<file path="src/rtl/if_fetch_stage_if.sv">
// Instruction-memory request/response bus between the fetch stage (master) and imem (slave).
interface if_fetch_stage_if #(
    parameter int XLEN = 64
);
    logic            imem_req;
    logic [XLEN-1:0] imem_addr;
    logic            imem_ready;
    logic            imem_rvalid;
    logic [31:0]     imem_rdata;

    modport master (
        output imem_req,
        output imem_addr,
        input  imem_ready,
        input  imem_rvalid,
        input  imem_rdata
    );

    modport slave (
        input  imem_req,
        input  imem_addr,
        output imem_ready,
        output imem_rvalid,
        output imem_rdata
    );
endinterface

</file>
<file path="src/rtl/if_fetch_stage.sv">
// RV64 fetch stage: PC register, single-outstanding imem request FSM and IF/ID register.
// Optional IF_PERF_CNT_EN adds stall_cycles/flush_count performance counters.
module if_fetch_stage #(
    parameter int              XLEN      = 64,
    parameter logic [XLEN-1:0] RESET_PC  = {XLEN{1'b0}},
    parameter logic [31:0]     NOP_INSTR = 32'h0000_0013
) (
    input  logic                 clk,
    input  logic                 reset,
    input  logic                 PC_Write,
    input  logic                 IF_ID_Write,
    input  logic                 branch_taken,
    input  logic [XLEN-1:0]      branch_target,
    if_fetch_stage_if.master     imem,
    output logic [XLEN-1:0]      pc,
    output logic [XLEN-1:0]      IF_ID_pc,
    output logic [31:0]          IF_ID_instr,
    output logic                 IF_ID_valid,
    output logic [4:0]           IF_ID_rs1,
    output logic [4:0]           IF_ID_rs2,
    output logic [6:0]           IF_ID_opcode
`ifdef IF_PERF_CNT_EN
    ,
    output logic [31:0]          stall_cycles,
    output logic [31:0]          flush_count
`endif
);

    typedef enum logic [1:0] {
        S_REQ  = 2'd0,
        S_WAIT = 2'd1,
        S_HOLD = 2'd2,
        S_DROP = 2'd3
    } state_t;

    state_t      state_r;
    state_t      state_s;
    logic        stall_s;
    logic        load_s;
    logic        capture_s;
    logic [31:0] load_instr_s;
    logic [31:0] hold_buf_r;

    assign imem.imem_req  = (state_r == S_REQ);
    assign imem.imem_addr = pc;
    assign IF_ID_rs1      = IF_ID_instr[19:15];
    assign IF_ID_rs2      = IF_ID_instr[24:20];
    assign IF_ID_opcode   = IF_ID_instr[6:0];

    // Next-state and IF/ID load decisions; a redirect overrides every other action.
    always_comb begin
        stall_s      = ~PC_Write | ~IF_ID_Write;
        state_s      = state_r;
        load_s       = 1'b0;
        capture_s    = 1'b0;
        load_instr_s = imem.imem_rdata;
        if (branch_taken) begin
            // A request already accepted must have its response swallowed in S_DROP.
            case (state_r)
                S_REQ:   state_s = imem.imem_ready  ? S_DROP : S_REQ;
                S_WAIT:  state_s = imem.imem_rvalid ? S_REQ  : S_DROP;
                S_HOLD:  state_s = S_REQ;
                S_DROP:  state_s = imem.imem_rvalid ? S_REQ  : S_DROP;
                default: state_s = S_REQ;
            endcase
        end else begin
            case (state_r)
                S_REQ: begin
                    if (imem.imem_ready) state_s = S_WAIT;
                    else                 state_s = S_REQ;
                end
                S_WAIT: begin
                    if (imem.imem_rvalid && stall_s) begin
                        capture_s = 1'b1;
                        state_s   = S_HOLD;
                    end else if (imem.imem_rvalid) begin
                        load_s    = 1'b1;
                        state_s   = S_REQ;
                    end else begin
                        state_s   = S_WAIT;
                    end
                end
                S_HOLD: begin
                    if (!stall_s) begin
                        load_s       = 1'b1;
                        load_instr_s = hold_buf_r;
                        state_s      = S_REQ;
                    end else begin
                        state_s      = S_HOLD;
                    end
                end
                S_DROP: begin
                    if (imem.imem_rvalid) state_s = S_REQ;
                    else                  state_s = S_DROP;
                end
                default: state_s = S_REQ;
            endcase
        end
    end

    // FSM state register.
    always_ff @(posedge clk) begin
        if (reset) state_r <= S_REQ;
        else       state_r <= state_s;
    end

    // PC, IF/ID register and hold buffer.
    always_ff @(posedge clk) begin
        if (reset) begin
            pc          <= RESET_PC;
            IF_ID_pc    <= {XLEN{1'b0}};
            IF_ID_instr <= NOP_INSTR;
            IF_ID_valid <= 1'b0;
            hold_buf_r  <= NOP_INSTR;
        end else if (branch_taken) begin
            pc          <= branch_target;
            IF_ID_instr <= NOP_INSTR;
            IF_ID_valid <= 1'b0;
            hold_buf_r  <= NOP_INSTR;
        end else begin
            if (load_s) begin
                IF_ID_pc    <= pc;
                IF_ID_instr <= load_instr_s;
                IF_ID_valid <= 1'b1;
                pc          <= pc + {{(XLEN-3){1'b0}}, 3'd4};
            end
            if (capture_s) hold_buf_r <= imem.imem_rdata;
        end
    end

`ifdef IF_PERF_CNT_EN
    // Free-running stall and flush event counters, wrapping at 2^32.
    always_ff @(posedge clk) begin
        if (reset) begin
            stall_cycles <= 32'd0;
            flush_count  <= 32'd0;
        end else begin
            if (stall_s)      stall_cycles <= stall_cycles + 32'd1;
            if (branch_taken) flush_count  <= flush_count + 32'd1;
        end
    end
`endif

endmodule

</file>
<file path="src/flat_wrapper.sv">
// flat-port wrapper written by rule: the top's interface ports become plain ports
module if_fetch_stage_flat 
#(
    parameter int              XLEN      = 64,
    parameter logic [XLEN-1:0] RESET_PC  = {XLEN{1'b0}},
    parameter logic [31:0]     NOP_INSTR = 32'h0000_0013
)
  (clk, reset, PC_Write, IF_ID_Write, branch_taken, branch_target, pc, IF_ID_pc, IF_ID_instr, IF_ID_valid, IF_ID_rs1, IF_ID_rs2, IF_ID_opcode, imem_imem_req, imem_imem_addr, imem_imem_ready, imem_imem_rvalid, imem_imem_rdata);
  if_fetch_stage_if #(.XLEN(XLEN)) imem_i ();
  input  logic clk;
  input  logic reset;
  input  logic PC_Write;
  input  logic IF_ID_Write;
  input  logic branch_taken;
  input  logic [XLEN-1:0] branch_target;
  output logic [XLEN-1:0] pc;
  output logic [XLEN-1:0] IF_ID_pc;
  output logic [31:0] IF_ID_instr;
  output logic IF_ID_valid;
  output logic [4:0] IF_ID_rs1;
  output logic [4:0] IF_ID_rs2;
  output logic [6:0] IF_ID_opcode;
  output wire logic [$bits(imem_i.imem_req)-1:0] imem_imem_req;
  output wire logic [$bits(imem_i.imem_addr)-1:0] imem_imem_addr;
  input wire logic [$bits(imem_i.imem_ready)-1:0] imem_imem_ready;
  input wire logic [$bits(imem_i.imem_rvalid)-1:0] imem_imem_rvalid;
  input wire logic [$bits(imem_i.imem_rdata)-1:0] imem_imem_rdata;
  assign imem_imem_req = imem_i.imem_req;
  assign imem_imem_addr = imem_i.imem_addr;
  assign imem_i.imem_ready = imem_imem_ready;
  assign imem_i.imem_rvalid = imem_imem_rvalid;
  assign imem_i.imem_rdata = imem_imem_rdata;
  if_fetch_stage #(.XLEN(XLEN), .RESET_PC(RESET_PC), .NOP_INSTR(NOP_INSTR)) u_core (.clk(clk), .reset(reset), .PC_Write(PC_Write), .IF_ID_Write(IF_ID_Write), .branch_taken(branch_taken), .branch_target(branch_target), .imem(imem_i), .pc(pc), .IF_ID_pc(IF_ID_pc), .IF_ID_instr(IF_ID_instr), .IF_ID_valid(IF_ID_valid), .IF_ID_rs1(IF_ID_rs1), .IF_ID_rs2(IF_ID_rs2), .IF_ID_opcode(IF_ID_opcode));
endmodule
</file>
<file path="config.mk">
export PLATFORM = ihp-sg13g2
export DESIGN_NAME = if_fetch_stage_flat
export DESIGN_NICKNAME = d
export VERILOG_FILES = /design/src/rtl/if_fetch_stage_if.sv /design/src/rtl/if_fetch_stage.sv /design/src/flat_wrapper.sv
export SDC_FILE = /design/constraint.sdc
export NUM_CORES = 1
export LEC_CHECK = 0
export BUFFER_PORTS_ARGS = -buffer_cell sg13g2_buf_2
export CAP_MARGIN = 20
export CORE_ASPECT_RATIO = 2
export CORE_MARGIN = 25
export CORE_UTILIZATION = 53
export DETAILED_ROUTE_END_ITERATION = 8
export HOLD_SLACK_MARGIN = 0.02
export PLACE_DENSITY_LB_ADDON = 0.12
export RECOVER_POWER = 100
export REMOVE_ABC_BUFFERS = 1
export SKIP_LAST_GASP = 1
export SLEW_MARGIN = 10
export SYNTH_ARGS = -nofsm -noshare
export SYNTH_HDL_FRONTEND = slang
export SYNTH_SLANG_ARGS = --single-unit
</file>
<file path="constraint.sdc">
create_clock -name clk -period 1.8 [get_ports clk]
set_input_delay 0.18 -clock clk [delete_from_list [all_inputs] [get_ports clk]]
set_output_delay 0.18 -clock clk [all_outputs]
set_load 0.005 [all_outputs]
</file>
# [Word-level counts from Yosys, hierarchy flattened]
# Cells that the tools add are included.
[op_classes] reduce_logical=6 eq_ne=3 shift=0 addsub=1 n_mul=0 bitwise_logic=4 div_mod_pow=0 muxes=21 n_lt_le_gt_ge=0
[ops] operator="$mux W64" n=2
[ops] operator="$add A64 B3 Y64 const B" n=1
[ops] operator="$mux W32" n=2
[ops] operator="$mux W2" n=5
[ops] operator="$mux W1" n=9
[ops] operator="$pmux W2 S4" n=1
[ops] operator="$pmux W2 S3" n=1
[ops] operator="$eq A2 B2 Y1 const B" n=2
[ops] operator="$reduce_or A2 Y1" n=2
[ops] operator="$not A1 Y1" n=3
[ops] operator="$eq A2 B1 Y1 const B" n=1
[ops] operator="$logic_not A2 Y1" n=1
[ops] operator="$pmux W1 S2" n=1
[ops] operator="$reduce_and A2 Y1" n=1
[ops] operator="$reduce_bool A2 Y1" n=1
[ops] operator="$logic_and A1 B1 Y1" n=1
[ops] operator="$or A1 B1 Y1" n=1
[word_totals] out_inout_bits=243 ram_bits=0 mem_count=0 mem_bits_ro=0 wordCells=41 reg_bits=195 in_bits=103 latchBits=0

# [Logic depth before layout (Yosys ltp)]
# Gate-level depths: netlist of the first run.
[logic_depth] depth_word=8 ltp_mapped=10

# [Least setup slack after synthesis of the first run]
# Ideal clock, no wire load.
[synth_path] path_kind="reg-to-reg" from="register u_core.pc[24] (netlist: u_core.imem.imem_addr[24])" to="register u_core.pc[56] (netlist: u_core.imem.imem_addr[56])" stages_incl_launch_ff=10 slack_ps=311 t_arrival_ps=1360 setup_ps=128 cell_sequence="dfrbpq_1 -> buf_8 -> nand4_1 -> buf_4 -> nor4_2 -> nand2_2 -> buf_8 -> nor4_2 -> xnor2_1 -> a21oi_1"
[synth_between] elab_chain_len=3
[synth_lines] element="start, declared" line="if_fetch_stage.sv:15" text="output logic [XLEN-1:0] pc,"
[synth_lines] element="start signal, assigned" line="if_fetch_stage.sv:116" text="pc <= branch_target;"
[synth_lines] element="start signal, assigned" line="if_fetch_stage.sv:125" text="pc <= pc + {{(XLEN-3){1'b0}}, 3'd4};"
[synth_lines] element="$add A64 B3 Y64" line="if_fetch_stage.sv:125"
[synth_lines] element="$mux W64" line="if_fetch_stage.sv:121" text="if (load_s) begin"
[synth_lines] element="$mux W64" line="if_fetch_stage.sv:115" text="end else if (branch_taken) begin"
# Every way passes these cells. The select of a mux whose other input is x is not followed.
# A chain may end at the register's enable or synchronous reset.

# [Worst setup path in the final report of the first run]
[layout_path] from="register u_core.pc[35] (netlist: u_core.imem.imem_addr[35])" to="register u_core.pc[55] (netlist: u_core.imem.imem_addr[55])"
# Same word-level chain as after synthesis.

==> metrics.csv, run 1 <==
metric,value,unit
most used flip-flop cell after synthesis,dfrbpq_1,
fin area,25320,µm²
Startpoint Class,flop,
max-fanout violation count,1,
total vias in the final route,10040,
overall die width,181.7,µm
Die Y,313.5,µm
average cell area after synthesis,15.67,µm²
footprint of the multi-input gates,7303,µm²
detailed-placement wirelength estimate,39150,µm
Clock Latency Late Sink,0.37,ns
DR WL Metal4,2190,µm
# setup viols final,0,
skew final,0.009657,ns
Period minus WS final,1.687,ns
Ports,346,
row count,69,
maxcap violations,0,
CTS tree,done,
Die Area,56960,µm²
GR Overflow Total,0,
count of different cell masters after synthesis,34,
GRT Util Overall,11.68,%
top cell type's share of synthesized area,51.94,%
Worst Path Max Fanout,8,
Synth Instances,1174,
routed len/inst,27.29,µm
status,finished with violations,
vias per inst,5.465,
Residual DRC,0,
Initial Util,53.81,%
leakage power,698.2,nW
Layout fillers,1686,
Hold Path Cell Cnt,3,
Critical Path AT,1.93,ns
# port buffers,345,
initial antenna violation count,0,
Worst setup EP type,flop,
total core area,34180,µm²
worst hold slack,0.04580,ns
Iter 0 DRT Violations,578,
clock-pin slew on the worst setup and hold paths,0.03,ns
Setup TNS Final,0,ns
Synth area leaders,"dfrbpq_1, nand2_1, a21oi_1",
"Data required, critical path",2.05,ns
Final nets,1939,
post-route ant nets,0,
Final Hold Fails,0,
Metal2 wire length,26480,µm
root buf cell,buf_8,
share of layout cells above drive strength 1,9.635,%
final core occ,74.09,%
PD cells,426.1,nW/µm²
largest area contributor in the netlist,dfrbpq_1,
number of global-route vias before repair,10140,
first-pass GRT wire length,75050,µm
largest net degree at the start of global routing,17,
maximum clock insertion buffer count,3,
Placer Congestion,0.6096,
violated checks,max-fanout violations,
Syn. warnings,1,
Max VDD drop,13060,µV
Tap Count,0,
final period utilization,93.75,%
type of the most critical hold path,primary input to flop,
Detailed Route WL,50130,µm
H-tree depth,5,
Slew HR,82.14,%
Synth Cell Area,18390,µm²
Metal3 wire len,21450,µm
Diodes inserted,0,
1st-pass router iterations,5,
Crit Path Class,flop to flop,
"Slew Viols, Final",0,
Worst Max-Slew Pin Slew,0.4478,ns
sequential-to-total area share from yosys stat,51.94,%
cts bufs inserted,49,
sequential cell area,9553,µm²
DP Area,22790,µm²
Layout area overhead,37.68,%
R2R depth,8,
#FFs+latches synth,195,
CTS sink count,195,
top layer in use,Metal5,
Highest Clock Rate,0.5926,GHz
==> worst max-delay path, stage by stage (launching register included) <==
cell and delay [ns]:
dfrbpq_1 0.26, nand4_1 0.23, nor4_1 0.18, buf_1 0.17, nand2_2 0.10, buf_2 0.15, nor4_1 0.23, xnor2_1 0.15
a21oi_1 0.08
==> Yosys cell counts, types with 3 or more instances <==
master	instances
mux2_1	22
nor3_1	37
a21o_1	3
xor2_1	18
nand3_1	27
nand4_1	21
a21oi_1	165
or2_1	3
nor2b_1	6
and2_1	7
nor4_1	13
xnor2_1	37
nand2b_1	13
buf_2	8
and4_1	5
buf_1	158
nand2_1	266
o21ai_1	54
and3_1	5
nor2_1	58
nor4_2	10
buf_8	3
dfrbpq_1	195
buf_4	7
inv_1	16
or3_1	4
==> logic make-up after synthesis <==
kind of cell | synth area share [%]
DFF | 51.94
AOI/OAI and AO/OA | 11.29
other | 0.03946
xor gates and xnor gates | 4.341
muxes | 2.170
and+or+nand+nor | 22.03
buffers and inverters | 8.198
==> through the flow <==
step / std cells / setup WS [ns] / total power [mW]
after floorplan: 1190 / -1.272 / 6.348
after global placement: 1688 / 0.09855 / 6.741
after detailed placement: 1689 / 0.1054 / 6.754
after CTS: 1831 / 0.07164 / 10.85
after global routing: 1837 / -0.01296 / 11.10
final: 1837 / 0.1126 / 10.79
==> what timing repair did <==
item,CTS,global route
hold endpoints to repair,88,1
hold buffers,90,1
endpoints found under the setup margin,0,10
setup buffers,0,5
gates resized for setup,0,1
==> final timing paths <==
| check | startpoint | endpoint | slack [ns] |
|---|---|---|---|
| setup reg to reg | u_core.imem.imem_addr[35] | u_core.imem.imem_addr[55] | 0.11 |
| setup / recovery | u_core.imem.imem_addr[35] | u_core.imem.imem_addr[55] | 0.11 |
| hold reg to reg | u_core.IF_ID_pc[60] | u_core.IF_ID_pc[60] | 0.29 |
| hold / removal | branch_target[23] | u_core.imem.imem_addr[23] | 0.05 |
==> where the power goes <==
group          total, mW  internal [mW]  switching [mW]
Clock               3.98           2.64            1.34
Combinational      0.740          0.351           0.388
Sequential          6.07           5.98          0.0897
Total               10.8           8.97            1.82
==> cell usage in the layout, fill, tap and decap left out, types with 6 or more instances in the layout <==
cell / count
xor2_1: 18
buf_2: 111
a21oi_1: 165
nor2_1: 58
inv_1: 19
nor4_1: 15
nand2_1: 266
dfrbpq_1: 195
o21ai_1: 54
nor4_2: 8
mux2_1: 22
nor2b_1: 6
buf_8: 35
buf_16: 17
buf_1: 386
nand3_1: 27
nand2b_1: 13
tiehi: 195
dlygate4sd3_1: 91
and2_1: 7
xnor2_1: 37
nor3_1: 37
nand4_1: 21
==> flip-flops by register name, summed over array words and instances (netlist names) <==
name	count
u_core.IF_ID_pc	64
u_core.imem.imem_addr	64
u_core.hold_buf_r	32
u_core.state_r	2
u_core.IF_ID_valid	1
u_core.IF_ID_instr	32
==> layer usage <==
metal	vias up	global-route usage (%)
Metal4	4	0.3056
Metal1	5137	-
Metal2	4610	30.85
Metal3	289	17.15
Metal5	-	0
==> area by class of cell <==
| type | instances | share of cell area, % |
|---|---|---|
| multi-input combinational | 784 | 28.84 |
| tie | 195 | 5.589 |
| clock inverter | 3 | 0.06448 |
| clock buffer | 49 | 5.940 |
| timing repair buffer | 595 | 21.50 |
| inverter | 16 | 0.3439 |
| sequential | 195 | 37.72 |
No activity file was read; power rests on OpenSTA's default activity.
==> inputs of run 2 (changes only) <==
--- a/config.mk
+++ b/config.mk
@@ -9,7 +9,7 @@
 export CAP_MARGIN = 20
 export CORE_ASPECT_RATIO = 2
 export CORE_MARGIN = 25
-export CORE_UTILIZATION = 53
+export CORE_UTILIZATION = 35
 export DETAILED_ROUTE_END_ITERATION = 8
 export HOLD_SLACK_MARGIN = 0.02
 export PLACE_DENSITY_LB_ADDON = 0.12
==> metrics.csv, run 2 (synthesis gave the netlist of run 1 again) <==
metric,value,unit
DR WL Metal4,417,µm
clock-pin slew on the worst setup and hold paths,0.02,ns
Period minus WS final,1.683,ns
Switching Share,16.89,%
type of the most critical hold path,primary input to flop,
Iter 0 DRT Violations,456,
portion of total power attributed to sequential cells,49.1,%
Slew HR,84.22,%
FF-to-FF setup slack,0.12,ns
Total Power,12.34,mW
Layout area overhead,39.80,%
"delay-heaviest family, CP",buffers and inverters,
combinational share of power,5.9,%
Worst Max-Slew Pin Slew,0.3955,ns
PnR worst setup slack,0.1167,ns
largest net degree at the start of global routing,17,
min-delay src,imem_imem_rdata[28],
Crit Path Class,flop to flop,
"Slew Viols, Final",0,
Metal3 wire len,25330,µm
status,finished with violations,
H-tree depth,5,
Highest Clock Rate,0.5941,GHz
Detailed Route WL,54600,µm
worst hold slack,0.06783,ns
root buf cell,buf_16,
Ports,346,
Initial Util,35.49,%
routed len/inst,30.10,µm
total core area,51820,µm²
internal power,10.26,mW
Clock Power Share,45.0,%
initial antenna violation count,0,
Metal2 wire length,28840,µm
CTS tree,done,
Placer Congestion,0.5971,
Worst Path Max Fanout,8,
final core occ,49.62,%
Startpoint Class,flop,
final period utilization,93.52,%
"Largest stage delay, worst path",0.19,ns
Critical R2R Launch,u_core.state_r[1],
overall die width,212.1,µm
CTS sink count,195,
detailed-placement wirelength estimate,45020,µm
# setup viols final,0,
"Slowest-stage cell, CP",dfrbpq_1,
sw power,2.085,mW
Critical Path AT,1.86,ns
row count,85,
maximum clock insertion buffer count,3,
Worst path most repeated cell,buf_1,
total vias in the final route,9507,
"commonest non-fill, non-tap cells in the layout","buf_1, nand2_1, dfrbpq_1, tiehi, buf_2",
post-route ant nets,0,
Diodes inserted,0,
number of global-route vias before repair,9726,
Setup Slack @ Placement,-0.02158,ns
PD cells,480.1,nW/µm²
Final Hold Fails,0,
reg-to-reg endpoint,u_core.IF_ID_pc[32],
Hold Crit Endpoint,u_core.hold_buf_r[28],
GR Overflow Total,0,
# port buffers,345,
Final nets,1916,
violated checks,max-fanout violations,
Hold Path Cell Cnt,3,
CP bufs+invs,5,
Tap Count,0,
Clock Latency Late Sink,0.32,ns
R2R depth,10,
"leading cell type in the layout, fill and taps excluded",buf_1,
max-fanout violation count,1,
share of layout cells above drive strength 1,14.28,%
"non-filler cells, final",1814,
leakage power,1755,nW
Post-Place Cells,1705,
first-pass GRT wire length,77720,µm
GRT Util Overall,8.987,%
vias per inst,5.241,
maxcap violations,0,
"Data required, critical path",1.98,ns
skew final,0.03119,ns
Max VDD drop,24440,µV
Die Y,374.2,µm
Residual DRC,0,
RSZ-0062 raised after global routing,yes,
Die Area,79360,µm²
Crit. Startpoint,u_core.state_r[1],
cts bufs inserted,49,
1st-pass router iterations,4,
Worst setup EP type,flop,
"Cell Chain, Critical Path",nand3b_1 > a21oi_2 > buf_1 > buf_1 > nand2_1 > buf_2 > buf_2 > buf_1 > nand2_1 > a21oi_1,
==> run 2: changes by cell type in the layout (fill, tap and decap cells not counted), sizes merged <==
cell	delta
dlygate4sd3	-42
buf	+19
==> run 2: final cells by class <==
class                   count  area [µm²]
tie cells                 195        1415
flip-flops and latches    195        9553
inverters                  16       87.09
repair buffers            572        5055
clock buffers              49        2223
fillers                  3185       26110
clock inverters             3       16.33
multi-input cells         784        7363
==> run 2: worst max-delay path by stage <==
stage,cells after the start,endpoint
after detailed placement,11,u_core.IF_ID_pc[18]
after floorplan,3,u_core.IF_ID_instr[0]
after global placement,10,u_core.imem.imem_addr[56]
final,10,u_core.IF_ID_pc[32]
after global routing,10,u_core.imem.imem_addr[56]
after CTS,10,u_core.IF_ID_pc[18]
==> run 2: metal layers <==
| layer | global-route usage [%] | part of all wire [%] | up-vias |
|---|---|---|---|
| Metal3 | 14.74 | 46 | 87 |
| Metal1 | - | - | 5098 |
| Metal5 | 0 | 0.018 | - |
| Metal2 | 21.94 | 53 | 4320 |
| Metal4 | 0 | 0.76 | 2 |
==> run 2: worst reg2reg max path: stages (launching register included) <==
cell and delay (ns):
dfrbpq_1 0.19, nand3b_1 0.16, a21oi_2 0.17, buf_1 0.18, buf_1 0.15, nand2_1 0.10
buf_2 0.19, buf_2 0.14, buf_1 0.16, nand2_1 0.08, a21oi_1 0.06
==> run 2: power by group through the flow <==
| stage | logic [mW] | clock network (mW) | registers [mW] |
|---|---|---|---|
| 3_3_place_gp | 0.682 | 0 | 6.11 |
| 6_report | 0.725 | 5.55 | 6.06 |
| 2_1_floorplan | 0.240 | 0 | 6.11 |
| 3_5_place_dp | 0.683 | 0 | 6.11 |
| 5_1_grt | 0.812 | 5.82 | 6.08 |
| 4_1_cts | 0.689 | 5.61 | 6.07 |
==> run 2: through the flow <==
step | instance area, µm² | setup TNS [ns]
6_report | 25710 | 0
3_3_place_gp | 22880 | 0
5_1_grt | 25710 | -0.03824
3_5_place_dp | 22890 | -0.1126
2_1_floorplan | 18380 | -151.87
4_1_cts | 25160 | 0
==> run 2: what timing repair did <==
item,4_1_cts,5_1_grt
hold endpoints to repair,2,53
setup buffers,0,8
endpoints found under the setup margin,0,34
gates resized for setup,0,9
hold buffers,2,47
==> inputs of run 3 (changes only) <==
--- a/config.mk
+++ b/config.mk
@@ -5,6 +5,7 @@
 export SDC_FILE = /design/constraint.sdc
 export NUM_CORES = 1
 export LEC_CHECK = 0
+export ABC_AREA = 1
 export BUFFER_PORTS_ARGS = -buffer_cell sg13g2_buf_2
 export CAP_MARGIN = 20
 export CORE_ASPECT_RATIO = 2
==> metrics.csv, run 3 <==
metric,value,unit
first-pass GRT wire length,76940,µm
Tap Count,0,
maxcap violations,0,
Slew HR,83.98,%
Final Hold Fails,0,
maximum clock insertion buffer count,3,
Layout fillers,3133,
PnR worst setup slack,-0.4991,ns
leakage power,1693,nW
root buf cell,buf_16,
max-fanout violation count,1,
Final nets,1969,
"delay-heaviest family, CP",simple AND/OR/NAND/NOR gates,
Crit Path Class,flop to flop,
Layout area overhead,41.37,%
most used flip-flop cell after synthesis,dfrbpq_1,
Total Power,12.35,mW
clock-pin slew on the worst setup and hold paths,0.02,ns
Syn. warnings,1,
Worst Path Max Fanout,3,
Post-Place Cells,1799,
Initial Util,35.42,%
Critical Path AT,2.47,ns
#FFs+latches synth,195,
Setup Slack @ Placement,-0.5184,ns
most frequent cell after synthesis,a21oi_1,
"Largest stage delay, worst path",0.18,ns
Synth Instances,1197,
min-delay src,imem_imem_rdata[23],
Placer Congestion,0.5821,
largest net degree at the start of global routing,17,
initial antenna violation count,0,
Worst Max-Slew Pin Slew,0.4017,ns
Die Y,369.5,µm
number of global-route vias before repair,10240,
routed len/inst,27.83,µm
worst hold slack,0.06781,ns
average cell area after synthesis,14.93,µm²
detailed-placement wirelength estimate,43320,µm
post-route ant nets,0,
Hold Path Cell Cnt,3,
"Data required, critical path",1.97,ns
final core occ,50.07,%
GRT Util Overall,8.857,%
# port buffers,345,
total vias in the final route,9832,
Detailed Route WL,51950,µm
count of different cell masters after synthesis,27,
Synth Cell Area,17870,µm²
Worst setup EP type,flop,
"commonest non-fill, non-tap cells in the layout","buf_1, buf_2, a21oi_1",
Synth area leaders,"dfrbpq_1, a21oi_1, o21ai_1",
Die Area,77510,µm²
PD cells,488.8,nW/µm²
Period minus WS final,2.299,ns
"Cell Chain, Critical Path",nand2_2 > nor3_2 > nand4_1 > nor3_2 > nand4_1 > buf_4 > nor3_2 > nand4_1 > buf_1 > nor3_2 > nand4_1 > buf_2 > nor2_2 > nand2_2 > buf_4 > nor2_2 > nand2_2 > buf_1 > o21ai_1 > nand3b_1 > a21oi_1,
CTS sink count,195,
RSZ-0062 raised after global routing,yes,
R2R depth,21,
row count,84,
final period utilization,127.7,%
H-tree depth,5,
GR Overflow Total,0,
total core area,50450,µm²
cts bufs inserted,49,
overall die width,209.8,µm
CP bufs+invs,5,
Startpoint Class,flop,
Critical R2R Launch,u_core.imem.imem_addr[3],
type of the most critical hold path,primary input to flop,
Highest Clock Rate,0.4349,GHz
1st-pass router iterations,4,
share of layout cells above drive strength 1,18.80,%
"Slew Viols, Final",0,
Diodes inserted,0,
CTS tree,done,
"Slowest-stage cell, CP",dfrbpq_1,
Clock Latency Late Sink,0.30,ns
sequential-to-total area share from yosys stat,53.47,%
status,finished with violations,
Hold Crit Endpoint,u_core.hold_buf_r[23],
top cell type's share of synthesized area,53.47,%
Iter 0 DRT Violations,513,
vias per inst,5.266,
Ports,346,
Residual DRC,0,
"leading cell type in the layout, fill and taps excluded",buf_1,
Max VDD drop,5160,µV
# setup viols final,37,
FF-to-FF setup slack,-0.50,ns
largest area contributor in the netlist,dfrbpq_1,
skew final,0.01162,ns
"non-filler cells, final",1867,
violated checks,"max-fanout violations, negative setup slack",
reg-to-reg endpoint,u_core.imem.imem_addr[58],
Commonest cells post-synth,"a21oi_1, dfrbpq_1, buf_1",
==> run 3: cell count changes in the layout (fill, tap and decap cells not counted), moves of 31 or more <==
| cell | previous run | this run |
|---|---|---|
| nand2_1 | 265 | 82 |
| inv_1 | 19 | 134 |
| o21ai_1 | 54 | 150 |
| buf_2 | 180 | 251 |
| a22oi_1 | 2 | 59 |
| dlygate4sd3_1 | 49 | 1 |
| a21oi_1 | 164 | 206 |
| xnor2_1 | 37 | 6 |
==> run 3: area by class of cell <==
class                   count  area [µm²]  area share [%]
tie cells                 195        1415           5.603
multi-input cells         705        6457           25.57
clock buffers              49        2223           8.800
clock inverters             3       16.33         0.06465
repair buffers            584        4844           19.18
flip-flops and latches    195        9553           37.82
inverters                 136       749.3           2.967
==> run 3: per-layer routing <==
| layer | up-vias | routed length, µm | track usage, % |
|---|---|---|---|
| Metal2 | 4400 | 26730 | 21.39 |
| Metal4 | 2 | 1191 | 0.2120 |
| Metal3 | 153 | 24030 | 14.53 |
| Metal5 | - | 4 | 0 |
| Metal1 | 5277 | - | - |
==> run 3: per-stage QoR <==
| step | TNS, ns | instance area (µm²) |
|---|---|---|
| final | -12.77 | 25260 |
| after global routing | -23.45 | 25260 |
| after CTS | -13.06 | 25550 |
| after detailed placement | -12.49 | 23030 |
| after global placement | -9.412 | 23010 |
| after floorplan | -556.81 | 18110 |
==> run 3: worst max path at each step <==
stage / start / end / slack (ns) / depth (start not counted)
global placement: u_core.imem.imem_addr[3] / u_core.imem.imem_addr[46] / -0.41 / 20
detailed placement: u_core.imem.imem_addr[3] / u_core.imem.imem_addr[46] / -0.52 / 20
CTS: u_core.imem.imem_addr[3] / u_core.imem.imem_addr[55] / -0.48 / 20
finish: u_core.imem.imem_addr[3] / u_core.imem.imem_addr[58] / -0.50 / 21
floorplan: u_core.state_r[0] / u_core.imem.imem_addr[48] / -5.04 / 11
global route: u_core.imem.imem_addr[3] / u_core.imem.imem_addr[58] / -0.79 / 21
==> run 3: logic make-up after synthesis <==
family / after synthesis / synth area share [%]
other: 1 / 0.04063
flip-flops: 195 / 53.47
AND/OR/NAND/NOR: 273 / 12.84
AO/OA/AOI/OAI: 424 / 22.32
buffers and inverters: 296 / 10.67
XOR/XNOR: 8 / 0.6500
==> run 3: worst reg2reg max path: cells and delay by family, from the launching register on <==
| family | cells | stage delay (ns) |
|---|---|---|
| AOI/OAI and AO/OA | 2 | 0.16 |
| and+or+nand+nor | 14 | 1.34 |
| buffers and inverters | 5 | 0.50 |
| DFF | 1 | 0.18 |
==> run 3: power by group <==
| part | internal, mW | total, mW | switching [mW] |
|---|---|---|---|
| Combinational | 0.293 | 0.721 | 0.428 |
| Sequential | 6.02 | 6.09 | 0.0712 |
| Clock | 3.95 | 5.53 | 1.58 |
| Total | 10.3 | 12.3 | 2.08 |
==> run 3: what timing repair did <==
action	CTS	global route
endpoints found under the hold margin	0	1
endpoints found under the setup margin	39	60
setup buffers	41	5
pin swaps	2	4
gates resized for setup	19	17
cloned	0	0
hold buffers	0	1
